==> config.mk <==
export PLATFORM = ihp-sg13g2
export DESIGN_NAME = dpsk_demod
export DESIGN_NICKNAME = d
export VERILOG_FILES = /design/src/rtl/dpsk_pkg.sv /design/src/rtl/dpsk_sym_integrator.sv /design/src/rtl/dpsk_demod.sv
export SDC_FILE = /design/constraint.sdc
export NUM_CORES = 1
export LEC_CHECK = 0
export BUFFER_PORTS_ARGS = -buffer_cell sg13g2_buf_2
export CAP_MARGIN = 20
export CORE_MARGIN = 17
export CORE_UTILIZATION = 63
export DETAILED_ROUTE_END_ITERATION = 8
export PLACE_DENSITY = 0.82
export RECOVER_POWER = 100
export SETUP_SLACK_MARGIN = 0.1
export SLEW_MARGIN = 0
export SYNTH_ARGS = -nofsm -noshare
export SYNTH_HDL_FRONTEND = slang
export SYNTH_SLANG_ARGS = --single-unit
==> constraint.sdc <==
create_clock -name clk -period 12 [get_ports clk]
set_input_delay 0.6 -clock clk [delete_from_list [all_inputs] [get_ports clk]]
set_output_delay 0.6 -clock clk [all_outputs]
set_load 0.05 [all_outputs]
==> src/rtl/dpsk_pkg.sv <==
// Shared defaults and helpers for the DPSK symbol demodulator.
// The decision polarity lives here so the transmit and receive ends agree on it.
package dpsk_pkg;

   localparam int   DW_DEFAULT  = 10;
   localparam int   SPS_DEFAULT = 16;
   localparam logic FLIP_IS_ONE = 1'b1;

   // A sum of sps samples of dw bits needs log2(sps) extra bits of headroom.
   function automatic int calc_aw(input int dw, input int sps);
      return dw + $clog2(sps);
   endfunction

endpackage

==> src/rtl/dpsk_sym_integrator.sv <==
// Integrates accepted I/Q samples over one symbol period and registers the symbol sums.
// sym_done pulses for one enabled cycle when cur_i/cur_q take a new symbol.
module dpsk_sym_integrator
   import dpsk_pkg::*;
#(
   parameter int DW  = DW_DEFAULT,
   parameter int SPS = SPS_DEFAULT,
   parameter int AW  = calc_aw(DW, SPS),
   localparam int CW = $clog2(SPS)
) (
   input  logic          clk,
   input  logic          reset_n,
   input  logic          clken,
   input  logic          in_valid,
   input  logic [DW-1:0] i_in,
   input  logic [DW-1:0] q_in,
   input  logic          sym_sync,
   output logic [CW-1:0] sym_cnt,
   output logic [AW-1:0] cur_i,
   output logic [AW-1:0] cur_q,
   output logic          sym_done
);

   logic signed [AW-1:0] samp_i, samp_q;
   logic signed [AW-1:0] acc_i_q, acc_i_d, acc_q_q, acc_q_d;
   logic signed [AW-1:0] cur_i_q, cur_i_d, cur_q_q, cur_q_d;
   logic [CW-1:0]        cnt_q, cnt_d;
   logic                 done_q, done_d;

   assign samp_i = {{(AW-DW){i_in[DW-1]}}, i_in};
   assign samp_q = {{(AW-DW){q_in[DW-1]}}, q_in};

   // Only evaluated on enabled edges; sync beats the end-of-symbol path.
   always_comb begin
      acc_i_d = acc_i_q;
      acc_q_d = acc_q_q;
      cur_i_d = cur_i_q;
      cur_q_d = cur_q_q;
      cnt_d   = cnt_q;
      done_d  = 1'b0;
      if (sym_sync) begin
         if (in_valid) begin
            acc_i_d = samp_i;
            acc_q_d = samp_q;
            cnt_d   = CW'(1);
         end else begin
            acc_i_d = '0;
            acc_q_d = '0;
            cnt_d   = '0;
         end
      end else if (in_valid) begin
         if (cnt_q == CW'(SPS-1)) begin
            cur_i_d = acc_i_q + samp_i;
            cur_q_d = acc_q_q + samp_q;
            acc_i_d = '0;
            acc_q_d = '0;
            cnt_d   = '0;
            done_d  = 1'b1;
         end else begin
            acc_i_d = acc_i_q + samp_i;
            acc_q_d = acc_q_q + samp_q;
            cnt_d   = cnt_q + CW'(1);
         end
      end
   end

   always_ff @(posedge clk) begin
      if (!reset_n) begin
         acc_i_q <= '0;
         acc_q_q <= '0;
         cur_i_q <= '0;
         cur_q_q <= '0;
         cnt_q   <= '0;
         done_q  <= 1'b0;
      end else if (clken) begin
         acc_i_q <= acc_i_d;
         acc_q_q <= acc_q_d;
         cur_i_q <= cur_i_d;
         cur_q_q <= cur_q_d;
         cnt_q   <= cnt_d;
         done_q  <= done_d;
      end
   end

   assign sym_cnt  = cnt_q;
   assign cur_i    = cur_i_q;
   assign cur_q    = cur_q_q;
   assign sym_done = done_q;

endmodule

==> src/rtl/dpsk_demod.sv <==
// DPSK demodulator: dot product of consecutive symbol sums, one hard bit per symbol.
// in_valid has no back-pressure: a sample is consumed on every edge with clken & in_valid; bit_valid is a one-enabled-cycle strobe.
module dpsk_demod
   import dpsk_pkg::*;
#(
   parameter int DW  = DW_DEFAULT,
   parameter int SPS = SPS_DEFAULT,
   parameter int AW  = calc_aw(DW, SPS)
) (
   input  logic                    clk,
   input  logic                    reset_n,
   input  logic                    clken,
   input  logic                    in_valid,
   input  logic [DW-1:0]           i_in,
   input  logic [DW-1:0]           q_in,
   input  logic                    sym_sync,
   output logic                    bit_out,
   output logic                    bit_valid,
   output logic [2*AW:0]           dot_out,
   output logic [$clog2(SPS)-1:0]  sym_cnt
);

   logic [AW-1:0]          cur_i_w, cur_q_w;
   logic                   sym_done;
   logic signed [AW-1:0]   cur_i, cur_q;
   logic signed [AW-1:0]   prev_i_q, prev_i_d, prev_q_q, prev_q_d;
   logic                   have_ref_q, have_ref_d;
   logic signed [2*AW-1:0] prod_i_q, prod_i_d, prod_q_q, prod_q_d;
   logic                   prod_valid_q, prod_valid_d;
   logic signed [2*AW:0]   dot_q, dot_d;
   logic                   bit_q, bit_d;
   logic                   bit_valid_q, bit_valid_d;

   dpsk_sym_integrator #(
      .DW  (DW),
      .SPS (SPS),
      .AW  (AW)
   ) u_integrator (
      .clk      (clk),
      .reset_n  (reset_n),
      .clken    (clken),
      .in_valid (in_valid),
      .i_in     (i_in),
      .q_in     (q_in),
      .sym_sync (sym_sync),
      .sym_cnt  (sym_cnt),
      .cur_i    (cur_i_w),
      .cur_q    (cur_q_w),
      .sym_done (sym_done)
   );

   assign cur_i = $signed(cur_i_w);
   assign cur_q = $signed(cur_q_w);

   // The first symbol after reset only seeds the reference; products use the old prev.
   always_comb begin
      prev_i_d     = prev_i_q;
      prev_q_d     = prev_q_q;
      have_ref_d   = have_ref_q;
      prod_i_d     = prod_i_q;
      prod_q_d     = prod_q_q;
      prod_valid_d = 1'b0;
      dot_d        = dot_q;
      bit_d        = bit_q;
      bit_valid_d  = 1'b0;
      if (sym_done) begin
         prev_i_d   = cur_i;
         prev_q_d   = cur_q;
         have_ref_d = 1'b1;
         if (have_ref_q) begin
            prod_i_d     = cur_i * prev_i_q;
            prod_q_d     = cur_q * prev_q_q;
            prod_valid_d = 1'b1;
         end
      end
      if (prod_valid_q) begin
         dot_d       = {prod_i_q[2*AW-1], prod_i_q} + {prod_q_q[2*AW-1], prod_q_q};
         bit_d       = dot_d[2*AW] ? FLIP_IS_ONE : ~FLIP_IS_ONE;
         bit_valid_d = 1'b1;
      end
   end

   always_ff @(posedge clk) begin
      if (!reset_n) begin
         prev_i_q     <= '0;
         prev_q_q     <= '0;
         have_ref_q   <= 1'b0;
         prod_i_q     <= '0;
         prod_q_q     <= '0;
         prod_valid_q <= 1'b0;
         dot_q        <= '0;
         bit_q        <= 1'b0;
         bit_valid_q  <= 1'b0;
      end else if (clken) begin
         prev_i_q     <= prev_i_d;
         prev_q_q     <= prev_q_d;
         have_ref_q   <= have_ref_d;
         prod_i_q     <= prod_i_d;
         prod_q_q     <= prod_q_d;
         prod_valid_q <= prod_valid_d;
         dot_q        <= dot_d;
         bit_q        <= bit_d;
         bit_valid_q  <= bit_valid_d;
      end
   end

   assign dot_out   = dot_q;
   assign bit_out   = bit_q;
   assign bit_valid = bit_valid_q;

endmodule
==> ihp-sg13g2_excerpts/config.mk <==
# Excerpt of ihp-sg13g2/config.mk
# The design's config.mk overrides what is set with ?=.
export DONT_USE_CELLS += \
sg13g2_lgcp_1 \
sg13g2_sighold \
sg13g2_slgcp_1 \
sg13g2_dfrbp_2
export MIN_ROUTING_LAYER    ?= Metal2
export MAX_ROUTING_LAYER    ?= Metal5
==> ihp-sg13g2_excerpts/tech.lef <==
# Excerpt of ihp-sg13g2/lef/sg13g2_tech.lef
LAYER Metal2
  TYPE ROUTING ;
  DIRECTION VERTICAL ;
  PITCH 0.48 ;
  WIDTH 0.20 ;
END Metal2
LAYER Metal3
  TYPE ROUTING ;
  DIRECTION HORIZONTAL ;
  PITCH 0.42 ;
  WIDTH 0.20 ;
END Metal3
LAYER Metal4
  TYPE ROUTING ;
  DIRECTION VERTICAL ;
  PITCH 0.48 ;
  WIDTH 0.20 ;
END Metal4
LAYER Metal5
  TYPE ROUTING ;
  DIRECTION HORIZONTAL ;
  PITCH 0.42 ;
  WIDTH 0.20 ;
END Metal5
# Excerpt of ihp-sg13g2/lef/sg13g2_stdcell.lef
SITE CoreSite
  CLASS CORE ;
  SIZE 0.48 BY 3.78 ;
END CoreSite
==> ihp-sg13g2_excerpts/setRC.tcl <==
# Excerpt of ihp-sg13g2/setRC.tcl
# kohm/um and pF/um, for estimates until the routed wires are extracted.
set_layer_rc -layer Metal2 -resistance 2.53519E-03 -capacitance 1.69121E-04
set_layer_rc -layer Metal3 -resistance 1.54329E-03 -capacitance 1.82832E-04
set_layer_rc -layer Metal4 -resistance 6.31424E-04 -capacitance 1.66454E-04
set_layer_rc -layer Metal5 -resistance 6.84051E-04 -capacitance 8.57431E-05
set_wire_rc -signal -resistance 2.07259E-03 -capacitance 1.73072E-04
set_wire_rc -clock -resistance 2.48603E-03 -capacitance 1.44812E-04
==> ihp-sg13g2_excerpts/cells.lib <==
/* Excerpt of the cell library that the flow read, with its values unchanged. Cells: for some kinds
   of gate, the type with the most total area after synthesis. It also covers part of the worst
   setup path after layout. Some of that path's arcs have their delay table, in full. Where several
   tables fit an arc's edges, the slowest sets its delay; tables that set no delay on this path are
   left out. Further tables are examples, with their first few index points only. Other cells,
   attributes and tables are omitted. */
/* ihp-sg13g2/lib/sg13g2_stdcell_typ_1p20V_25C.lib */
library (sg13g2_stdcell_typ_1p20V_25C) {
  delay_model : table_lookup;
  capacitive_load_unit (1,pf);
  leakage_power_unit : "1pW";
  time_unit : "1ns";
  voltage_unit : "1V";
  input_threshold_pct_fall : 50;
  input_threshold_pct_rise : 50;
  nom_temperature : 25;
  nom_voltage : 1.2;
  output_threshold_pct_fall : 50;
  output_threshold_pct_rise : 50;
  slew_lower_threshold_pct_fall : 20;
  slew_lower_threshold_pct_rise : 20;
  slew_upper_threshold_pct_fall : 80;
  slew_upper_threshold_pct_rise : 80;
  operating_conditions (sg13g2_stdcell_typ_1p20V_25C) {
    process : 1;
    temperature : 25;
    voltage : 1.2;
  }
  power_lut_template (POWER_7x7ds1) {
    variable_1 : input_transition_time;
    variable_2 : total_output_net_capacitance;
  }
  lu_table_template (TIMING_DELAY_7x7ds1) {
    variable_1 : input_net_transition;
    variable_2 : total_output_net_capacitance;
  }
  power_lut_template (passive_POWER_7x1ds1) {
    variable_1 : input_transition_time;
  }
  cell (sg13g2_a21oi_1) {
    area : 9.072;
    pin (Y) {
      direction : "output";
      function : "!((A1*A2)+B1)";
      timing () {
        related_pin : "B1";
        timing_sense : negative_unate;
        timing_type : combinational;
        when : "(A1 * !A2)";
        cell_fall (TIMING_DELAY_7x7ds1) {
          index_1 ("0.0186, 0.0966, 0.174, 0.3294, 0.6408, 1.263, 2.5074");
          index_2 ("0.001, 0.0234, 0.039, 0.0648, 0.108, 0.18, 0.3");
          values ( \
            "0.0222611, 0.0743531, 0.10908, 0.166455, 0.262454, 0.422416, 0.68893", \
            "0.0440485, 0.120523, 0.158282, 0.216673, 0.31273, 0.47274, 0.739557", \
            "0.0556424, 0.155019, 0.199287, 0.263072, 0.361697, 0.521813, 0.78804", \
            "0.0705636, 0.206756, 0.263456, 0.340963, 0.451861, 0.618426, 0.885465", \
            "0.0902977, 0.282609, 0.35997, 0.462048, 0.600134, 0.793414, 1.07854", \
            "0.11463, 0.387467, 0.498386, 0.638619, 0.826027, 1.07259, 1.41312", \
            "0.142128, 0.521548, 0.682962, 0.887897, 1.14802, 1.48885, 1.93339" \
          );
        }
      }
    }
    pin (A1) {
      direction : "input";
      capacitance : 0.00301392;
      rise_capacitance : 0.00298592;
      fall_capacitance : 0.00304192;
    }
    pin (A2) {
      direction : "input";
      capacitance : 0.00304949;
      rise_capacitance : 0.00309582;
      fall_capacitance : 0.00300316;
    }
    pin (B1) {
      direction : "input";
      capacitance : 0.00287829;
      rise_capacitance : 0.0029488;
      fall_capacitance : 0.00280779;
    }
  }
  cell (sg13g2_dfrbpq_1) {
    area : 48.9888;
    cell_leakage_power : 510.516;
    pin (Q) {
      direction : "output";
      function : "IQ";
    }
    pin (CLK) {
      direction : "input";
      capacitance : 0.00276968;
      rise_capacitance : 0.00296935;
      fall_capacitance : 0.00253673;
      internal_power () {
        rise_power (passive_POWER_7x1ds1) {
          index_1 ("0.0186, 0.0966");
          values ( \
            "0.0110468, 0.0106605" \
          );
        }
      }
    }
    pin (D) {
      direction : "input";
      capacitance : 0.00141962;
      rise_capacitance : 0.00140953;
      fall_capacitance : 0.00142972;
    }
    pin (RESET_B) {
      direction : "input";
      capacitance : 0.00508666;
      rise_capacitance : 0.00509659;
      fall_capacitance : 0.00507838;
    }
    ff (IQ,IQN) {
      clear : "RESET_B'";
      clocked_on : "CLK";
      next_state : "D";
    }
  }
  cell (sg13g2_nand2_1) {
    area : 7.2576;
    cell_leakage_power : 81.2456;
    pin (Y) {
      direction : "output";
      function : "!(A*B)";
    }
    pin (A) {
      direction : "input";
      capacitance : 0.00288593;
      rise_capacitance : 0.00292764;
      fall_capacitance : 0.00284422;
    }
    pin (B) {
      direction : "input";
      capacitance : 0.00297812;
      rise_capacitance : 0.00309603;
      fall_capacitance : 0.0028602;
    }
  }
  cell (sg13g2_nor3_1) {
    area : 9.072;
    pin (Y) {
      direction : "output";
      function : "!(A+B+C)";
      timing () {
        related_pin : "C";
        timing_sense : negative_unate;
        timing_type : combinational;
        cell_rise (TIMING_DELAY_7x7ds1) {
          index_1 ("0.0186, 0.0966, 0.174, 0.3294, 0.6408, 1.263, 2.5074");
          index_2 ("0.001, 0.0234, 0.039, 0.0648, 0.108, 0.18, 0.3");
          values ( \
            "0.05497, 0.255903, 0.392517, 0.618077, 0.995398, 1.62475, 2.67217", \
            "0.079928, 0.28532, 0.42247, 0.648649, 1.02742, 1.6559, 2.70405", \
            "0.0963977, 0.315647, 0.452484, 0.678887, 1.0568, 1.68655, 2.73439", \
            "0.11943, 0.375461, 0.516709, 0.74326, 1.12112, 1.75048, 2.79877", \
            "0.152682, 0.473243, 0.633798, 0.873176, 1.25466, 1.88333, 2.93113", \
            "0.200094, 0.611651, 0.809913, 1.09075, 1.50509, 2.14683, 3.19143", \
            "0.268871, 0.802406, 1.05985, 1.41127, 1.91209, 2.6306, 3.7215" \
          );
        }
      }
    }
    pin (A) {
      direction : "input";
      capacitance : 0.00301098;
      rise_capacitance : 0.00297013;
      fall_capacitance : 0.00305182;
    }
    pin (B) {
      direction : "input";
      capacitance : 0.00302226;
      rise_capacitance : 0.00301265;
      fall_capacitance : 0.00303188;
    }
    pin (C) {
      direction : "input";
      capacitance : 0.00289876;
      rise_capacitance : 0.00297618;
      fall_capacitance : 0.00282134;
    }
  }
  cell (sg13g2_o21ai_1) {
    area : 9.072;
    cell_leakage_power : 126.64;
    pin (Y) {
      direction : "output";
      function : "!((A1+A2)*B1)";
    }
    pin (A1) {
      direction : "input";
      capacitance : 0.00337155;
      rise_capacitance : 0.00346418;
      fall_capacitance : 0.00327892;
    }
    pin (A2) {
      direction : "input";
      capacitance : 0.0033406;
      rise_capacitance : 0.00352754;
      fall_capacitance : 0.00315366;
    }
    pin (B1) {
      direction : "input";
      capacitance : 0.00320963;
      rise_capacitance : 0.00329962;
      fall_capacitance : 0.00311964;
    }
  }
  cell (sg13g2_or2_1) {
    area : 9.072;
    pin (X) {
      direction : "output";
      function : "(A+B)";
      timing () {
        related_pin : "A";
        timing_sense : positive_unate;
        timing_type : combinational;
        cell_rise (TIMING_DELAY_7x7ds1) {
          index_1 ("0.0186, 0.0966, 0.174, 0.3294, 0.6408, 1.263, 2.5074");
          index_2 ("0.001, 0.0234, 0.039, 0.0648, 0.108, 0.18, 0.3");
          values ( \
            "0.0563667, 0.122341, 0.165774, 0.237463, 0.357008, 0.555979, 0.887581", \
            "0.0935304, 0.160028, 0.203514, 0.275138, 0.394738, 0.594669, 0.925671", \
            "0.117497, 0.184864, 0.228309, 0.299867, 0.419418, 0.618627, 0.95038", \
            "0.152188, 0.221451, 0.264793, 0.336617, 0.45612, 0.655116, 0.987167", \
            "0.198737, 0.275622, 0.318411, 0.389313, 0.508599, 0.707384, 1.03908", \
            "0.261431, 0.350174, 0.393657, 0.464476, 0.583084, 0.781821, 1.1128", \
            "0.339497, 0.449747, 0.495955, 0.566761, 0.686559, 0.884863, 1.21571" \
          );
        }
      }
    }
    pin (A) {
      direction : "input";
      capacitance : 0.00246875;
      rise_capacitance : 0.0024593;
      fall_capacitance : 0.00247819;
    }
    pin (B) {
      direction : "input";
      capacitance : 0.00229712;
      rise_capacitance : 0.00234896;
      fall_capacitance : 0.00224527;
    }
  }
  cell (sg13g2_xnor2_1) {
    area : 14.5152;
    cell_leakage_power : 194.767;
    pin (Y) {
      direction : "output";
      function : "!(A^B)";
      internal_power () {
        related_pin : "B";
        rise_power (POWER_7x7ds1) {
          index_1 ("0.0186, 0.0966");
          index_2 ("0.001, 0.0234");
          values ( \
            "0.00795466, 0.0079216", \
            "0.00761747, 0.00777512" \
          );
        }
      }
    }
    pin (A) {
      direction : "input";
      capacitance : 0.00562179;
      rise_capacitance : 0.00565498;
      fall_capacitance : 0.0055886;
    }
    pin (B) {
      direction : "input";
      capacitance : 0.00508831;
      rise_capacitance : 0.00510961;
      fall_capacitance : 0.00506701;
    }
  }
}
# Yosys cells after proc, flatten, opt, wreduce, memory -nomap -nowiden
# Cells that the tools add are included.
# totals
register_bits	178
inputBits	25
out_inout_bits	35
elab_cells	48
# classes
n_addsub	4
mul	2
eq_ne	1
mux	19
bitwise	1
n_reduce_logical	6
# op_table
cell	n
14-bit 2-to-1 mux	8
14-bit by 14-bit multiplier with 28-bit output	2
28-bit by 28-bit adder with 29-bit output	1
14-bit by 10-bit adder with 14-bit output	2
4-bit 2-to-1 mux	3
1-bit 2-to-1 mux	8
2-bit AND reduction	3
4-bit by 1-bit adder with 4-bit output (second input constant)	1
4-bit equality test (second input constant)	1
4-bit AND reduction	1
3-bit AND reduction	1
2-bit nonzero test	1
1-bit NOT	1

# Longest topological paths before layout
# logic_depth
depth_word	4
depth_mapped	35
depth_no_buf	27

# By module
# Synthesis repeated with hierarchy kept, for this count alone.
# hier_totals
cells_unflattened	5132
area_unflattened_um2	58725.1
# modules_own_cells
mod	instances	cells_per_inst	area_per_inst_um2	seq_area_each_um2
dpsk_demod	1	4563	50662.8	5682.7
dpsk_sym_integrator	1	569	8062.2	2988.3

# Least setup slack after synthesis
# No wires, ideal clock.
# synth_timing
kind	reg-to-reg
start	register u_integrator.cur_q_q[6] (netlist: u_integrator.cur_q[6])
end	register prod_q_q[27]
setup_ns	0.126
t_arrival_ns	3.923
required_ns	11.874
path_slack_ns	7.951
path_stages_with_launch	34
n_path_buf	6
period_less_slack_ns	4.049
cell_sequence	dfrbpq_1 buf_2 buf_4 nand4_1 o21ai_1 xnor2_1 xnor2_1 xnor2_1 xnor2_1 buf_2 or2_1 buf_1 mux2_1 nor4_1 xnor2_1 and2_1 buf_1 nand3b_1 a21oi_1 or4_1 a221oi_1 or3_1 a21oi_1 a221oi_1 nor3_1 or2_1 buf_4 a22oi_1 and2_1 a221oi_1 a221oi_1 xnor2_1 nand2_1 a21oi_1
# synth_between
elab_chain_cells	1
# synth_lines
element	line	source
start: declaration	dpsk_sym_integrator.sv:26	logic signed [AW-1:0] cur_i_q, cur_i_d, cur_q_q, cur_q_d;
start signal: assignment	dpsk_sym_integrator.sv:79	cur_q_q <= cur_q_d;
14-bit by 14-bit multiplier with 28-bit output	dpsk_demod.sv:72	prod_q_d = cur_q * prev_q_q;
end signal: assignment	dpsk_demod.sv:99	prod_q_q <= prod_q_d;
end: declaration	dpsk_demod.sv:28	logic signed [2*AW-1:0] prod_i_q, prod_i_d, prod_q_q, prod_q_d;
# No other way between the ends.
# A chain may end at the register's enable or synchronous reset.

# Worst setup path in the final report
# layout_timing
start	register u_integrator.cur_q_q[2] (netlist: u_integrator.cur_q[2])
end	register prod_q_q[27]
# Same word-level chain as after synthesis.

# The excerpt's cells in the synthesized netlist
# synth_cells_by_type
cell	n	total_area_um2
xnor2_1	700	10160.6
dfrbpq_1	177	8671.0
nand2_1	743	5392.4
o21ai_1	427	3873.7
a21oi_1	416	3774.0
or2_1	97	880.0
nor3_1	86	780.2
other types (32)	2363	23384.7
total	5009	56916.6

# Worst setup path after layout, arc by arc
# Loads are pin plus wire capacitance. Wire resistance can move a delay away from a plain table lookup.
# layout_path_start
kind	reg-to-reg
launch_clock_arrival_ns	0.3008
# layout_arcs
cell	pins	edges	input_wire_delay_ns	in_slew_ns	fanout	output_load_pF	arc_delay_ns	out_arrival_ns
dfrbpq_1	CLK -> Q	rise -> rise	0.0000	0.0212	4	0.0153	0.1992	0.5001
buf_1	A -> X	rise -> rise	0.0002	0.0704	7	0.0263	0.1458	0.6460
buf_1	A -> X	rise -> rise	0.0004	0.1134	7	0.0339	0.1827	0.8291
buf_1	A -> X	rise -> rise	0.0009	0.1440	8	0.0371	0.2006	1.0306
buf_1	A -> X	rise -> rise	0.0003	0.1569	6	0.0279	0.1785	1.2094
buf_1	A -> X	rise -> rise	0.0002	0.1202	8	0.0308	0.1762	1.3859
a221oi_1	A2 -> Y	rise -> fall	0.0001	0.1314	1	0.0034	0.1109	1.4969
a221oi_1	C1 -> Y	fall -> rise	0.0000	0.0856	3	0.0136	0.1807	1.6776
nand3_1	A -> Y	rise -> fall	0.0002	0.2288	3	0.0135	0.1936	1.8714
a221oi_1	A1 -> Y	fall -> rise	0.0002	0.1608	2	0.0123	0.2554	2.1269
xor2_1	B -> X	rise -> rise	0.0002	0.2174	2	0.0068	0.1702	2.2973
a21oi_1	B1 -> Y	rise -> fall	0.0000	0.0943	2	0.0063	0.0614	2.3587
[... 9 more ...]	-	-	-	-	-	-	-	-
or3_1	C -> X	fall -> fall	0.0001	0.1180	2	0.0112	0.1820	3.9866
a21oi_1	A1 -> Y	fall -> rise	0.0002	0.0585	3	0.0177	0.1606	4.1475
a221oi_1	B2 -> Y	rise -> fall	0.0002	0.1710	2	0.0073	0.1317	4.2793
nor3_1	C -> Y	fall -> rise	0.0001	0.1076	3	0.0128	0.1916	4.4710
or2_1	A -> X	rise -> rise	0.0001	0.1974	6	0.0254	0.1960	4.6671
a22oi_1	B2 -> Y	rise -> fall	0.0002	0.1101	3	0.0112	0.1143	4.7816
a221oi_1	B2 -> Y	fall -> rise	0.0001	0.0984	1	0.0046	0.1688	4.9504
a221oi_1	C1 -> Y	rise -> fall	0.0000	0.1274	1	0.0041	0.0670	5.0174
a221oi_1	A2 -> Y	fall -> rise	0.0000	0.0770	1	0.0063	0.1887	5.2062
xnor2_1	A -> Y	rise -> rise	0.0000	0.1489	1	0.0038	0.1268	5.3330
nand2_1	B -> Y	rise -> fall	0.0000	0.0829	1	0.0039	0.0686	5.4017
a21oi_1	A2 -> Y	fall -> rise	0.0000	0.0513	1	0.0018	0.0717	5.4734
# layout_path_end
t_arrival_ns	5.4734
required_ns	12.1753
path_slack_ns	6.7019

==> impl_metrics.json <==
{
  "root_buffer": "buf_16",
  "crit_fanout": 8,
  "cts_setup_buffers": 0,
  "start_util_pct": 63.54,
  "fmaxAchievable_mhz": 188.7,
  "reg2reg_slack_ps": 6700,
  "io_buffers": 59,
  "finalSetupViolations": 0,
  "fin_skew_ps": 11.52,
  "yosysTopAreaCell": "xnor2_1",
  "cts.sinks": 177,
  "critPathLaunchType": "flop",
  "die_h_um": 334.6,
  "route.final.wire_length_um": 110600,
  "hold_viol": 0,
  "dp_hpwl_um": 89960,
  "insertedDiodeCount": 0,
  "violations": "fanout limit",
  "slowest_delay_ps": 300,
  "synthTopCellsByArea": "xnor2_1 (18%), dfrbpq_1 (15%), nand2_1 (9.5%)",
  "dieArea_um2": 111900,
  "grt_pass1_vias": 29658,
  "ir_worst_vdd_v": 0.001328,
  "worst_pin_slew_ps": 484.5,
  "max-cap-violations": 0,
  "drt_iter0_drc": 2054,
  "period_minus_slack_ps": 5298,
  "ant_nets": 0,
  "slowest_stage": "a221oi_1",
  "tns_ps": 0,
  "die_w_um": 334.6,
  "status": "finished, violations left",
  "critPathMostFrequentCell": "a221oi_1",
  "postCtsHoldBufs": 0,
  "io_pins": 60,
  "finalWeightedCongestion": 0.4995,
  "area_growth_syn_to_layout_pct": 1.103,
  "yosys-top-cells-count": "nand2_1 (743), xnor2_1 (700), nor2_1 (489)",
  "arrival_ps": 5470,
  "fin_hold_ws_ps": 293.7,
  "clk_pin_slew_worst_paths_ps": 20,
  "cts_resized": 0,
  "ys_types": 39,
  "power_per_cell_area_nw_per_um2": 29.80,
  "grt_overflow": 0,
  "clkLatencyLatePin_ps": 310,
  "antenna_found_initial": 0,
  "ctsLongestPathBuffers": 3,
  "worstSetupEndpointType": "flop",
  "nNetsFinal": 5060,
  "vias_per_cell": 6.277,
  "drv_fanout": 1,
  "coreArea_um2": 89590,
  "p_leak_uw": 2.228,
  "track_usage_pct": 12.72,
  "grt_max_degree": 17,
  "ys_ff_latch": 177,
  "slew_viol_final": 0,
  "detail_route.first_pass.iterations": 5,
  "min_path_type": "flop to flop",
  "syn_inst": 5009,
  "synth_top_area_share_pct": 17.85,
  "avgSynthCellArea_um2": 11.36,
  "worstPathRequired_ps": 12180,
  "ys_warn_count": 1,
  "syn-cell-area_um2": 56920,
  "rsz0062_at_grt": "false",
  "tap_cells": 0,
  "drc": 0,
  "grt_first_pass_wirelength_um": 179400,
  "ys_seq_area_share_pct": 15.23,
  "slew_headroom_pct": 80.68,
  "post_route_cells_drive_above_1_share_pct": 1.723,
  "wl_per_cell_um": 21.92,
  "timing.final.crit_share_pct": 44.15,
  "rows": 79,
  "synth-main-ff-cell": "dfrbpq_1",
  "worstSetupPathType": "flop to flop",
  "vias": 31685,
  "yosysMostFrequentCell": "nand2_1",
  "numCtsBuffers": 49,
  "tritoncts": "built",
  "final_util_pct": 64.24,
  "htree_levels": 5
}
-- worst paths after layout --
| check | startpoint | end | depth (start not counted) |
|---|---|---|---|
| worst min register to register | dot_out[26] | dot_out[26] | 2 |
| worst max-delay path | u_integrator.cur_q[2] | prod_q_q[27] | 32 |
| worst min-delay path | dot_out[26] | dot_out[26] | 2 |
| worst max register to register | u_integrator.cur_q[2] | prod_q_q[27] | 32 |
-- through the flow --
stage	cells	cell area [µm²]	total power (µW)	worst slack, ps
global route	5048	57550	1757	6219
CTS	5048	57660	1722	6730
global placement	4984	55360	878.5	6936
detailed placement	4984	55360	880.1	6806
floorplan	5185	58200	867.5	7951
finish	5048	57550	1715	6702
-- logic make-up (layout without fill, tap and decap cells) --
group | after synthesis | in the layout | share of synthesized area (%)
buffers and inverters | 714 | 577 | 11.32
other | 1 | 177 | 0.01275
and+or+nand+nor | 2040 | 2040 | 29.50
DFF | 177 | 177 | 15.23
AOI/OAI and AO/OA | 1155 | 1155 | 20.25
muxes | 26 | 26 | 0.8288
xor gates and xnor gates | 896 | 896 | 22.85
-- report_power, final --
part | internal (µW) | switching, µW
Sequential | 809 | 5.35
Clock | 595 | 242
Combinational | 20.6 | 40.7
Total | 1420 | 288
-- routing by layer --
| metal | share of wire, % | track usage (%) | up-vias | wire [µm] |
|---|---|---|---|---|
| Metal5 | 0.12 | 0 | - | 130 |
| Metal4 | 5.7 | 0.2193 | 14 | 6281 |
| Metal3 | 43 | 19.78 | 1075 | 47450 |
| Metal2 | 51 | 32.10 | 14207 | 56780 |
| Metal1 | - | - | 16389 | - |
-- worst max-delay path: cells and delay by family, from the launching register on --
kind                   cells  cell delay [ps]
AND/OR/NAND/NOR            7             1080
AO/OA/AOI/OAI             18             2690
flip-flops                 1              200
buffers and inverters      5              890
XOR/XNOR                   2              300
-- area by class of cell --
class / count / area (µm²)
Inverter: 129 / 704.0
Tie cell: 177 / 1285
Timing Repair Buffer: 384 / 2823
Clock inverter: 15 / 81.65
Multi-Input combinational cell: 4117 / 41760
Clock buffer: 49 / 2223
Sequential cell: 177 / 8671
Fill cell: 5013 / 32040
-- layout by cell type, fill, tap and decap left out, drive strengths merged --
master	instances
a21o	106
a21oi	424
a221oi	73
a22oi	125
and2	149
and3	28
and4	14
buf	433
dfrbpq	177
inv	144
mux2	26
nand2	749
nand2b	120
nand3	132
nand3b	16
nand4	60
nor2	490
nor2b	62
nor3	88
nor4	12
o21ai	427
or2	97
or3	19
or4	4
tiehi	177
xnor2	700
xor2	196
-- flip-flops by register name, summed over array words and instances, names as in the netlist --
name	flops
prod_valid_q	1
u_integrator.cur_q	14
u_integrator.sym_done	1
u_integrator.acc_q_q	14
prod_q_q	28
prev_i_q	14
u_integrator.cur_i	14
u_integrator.sym_cnt	4
prod_i_q	28
u_integrator.acc_i_q	14
bit_valid	1
dot_out	29
have_ref_q	1
prev_q_q	14
Power figures use the tool's default switching activity.
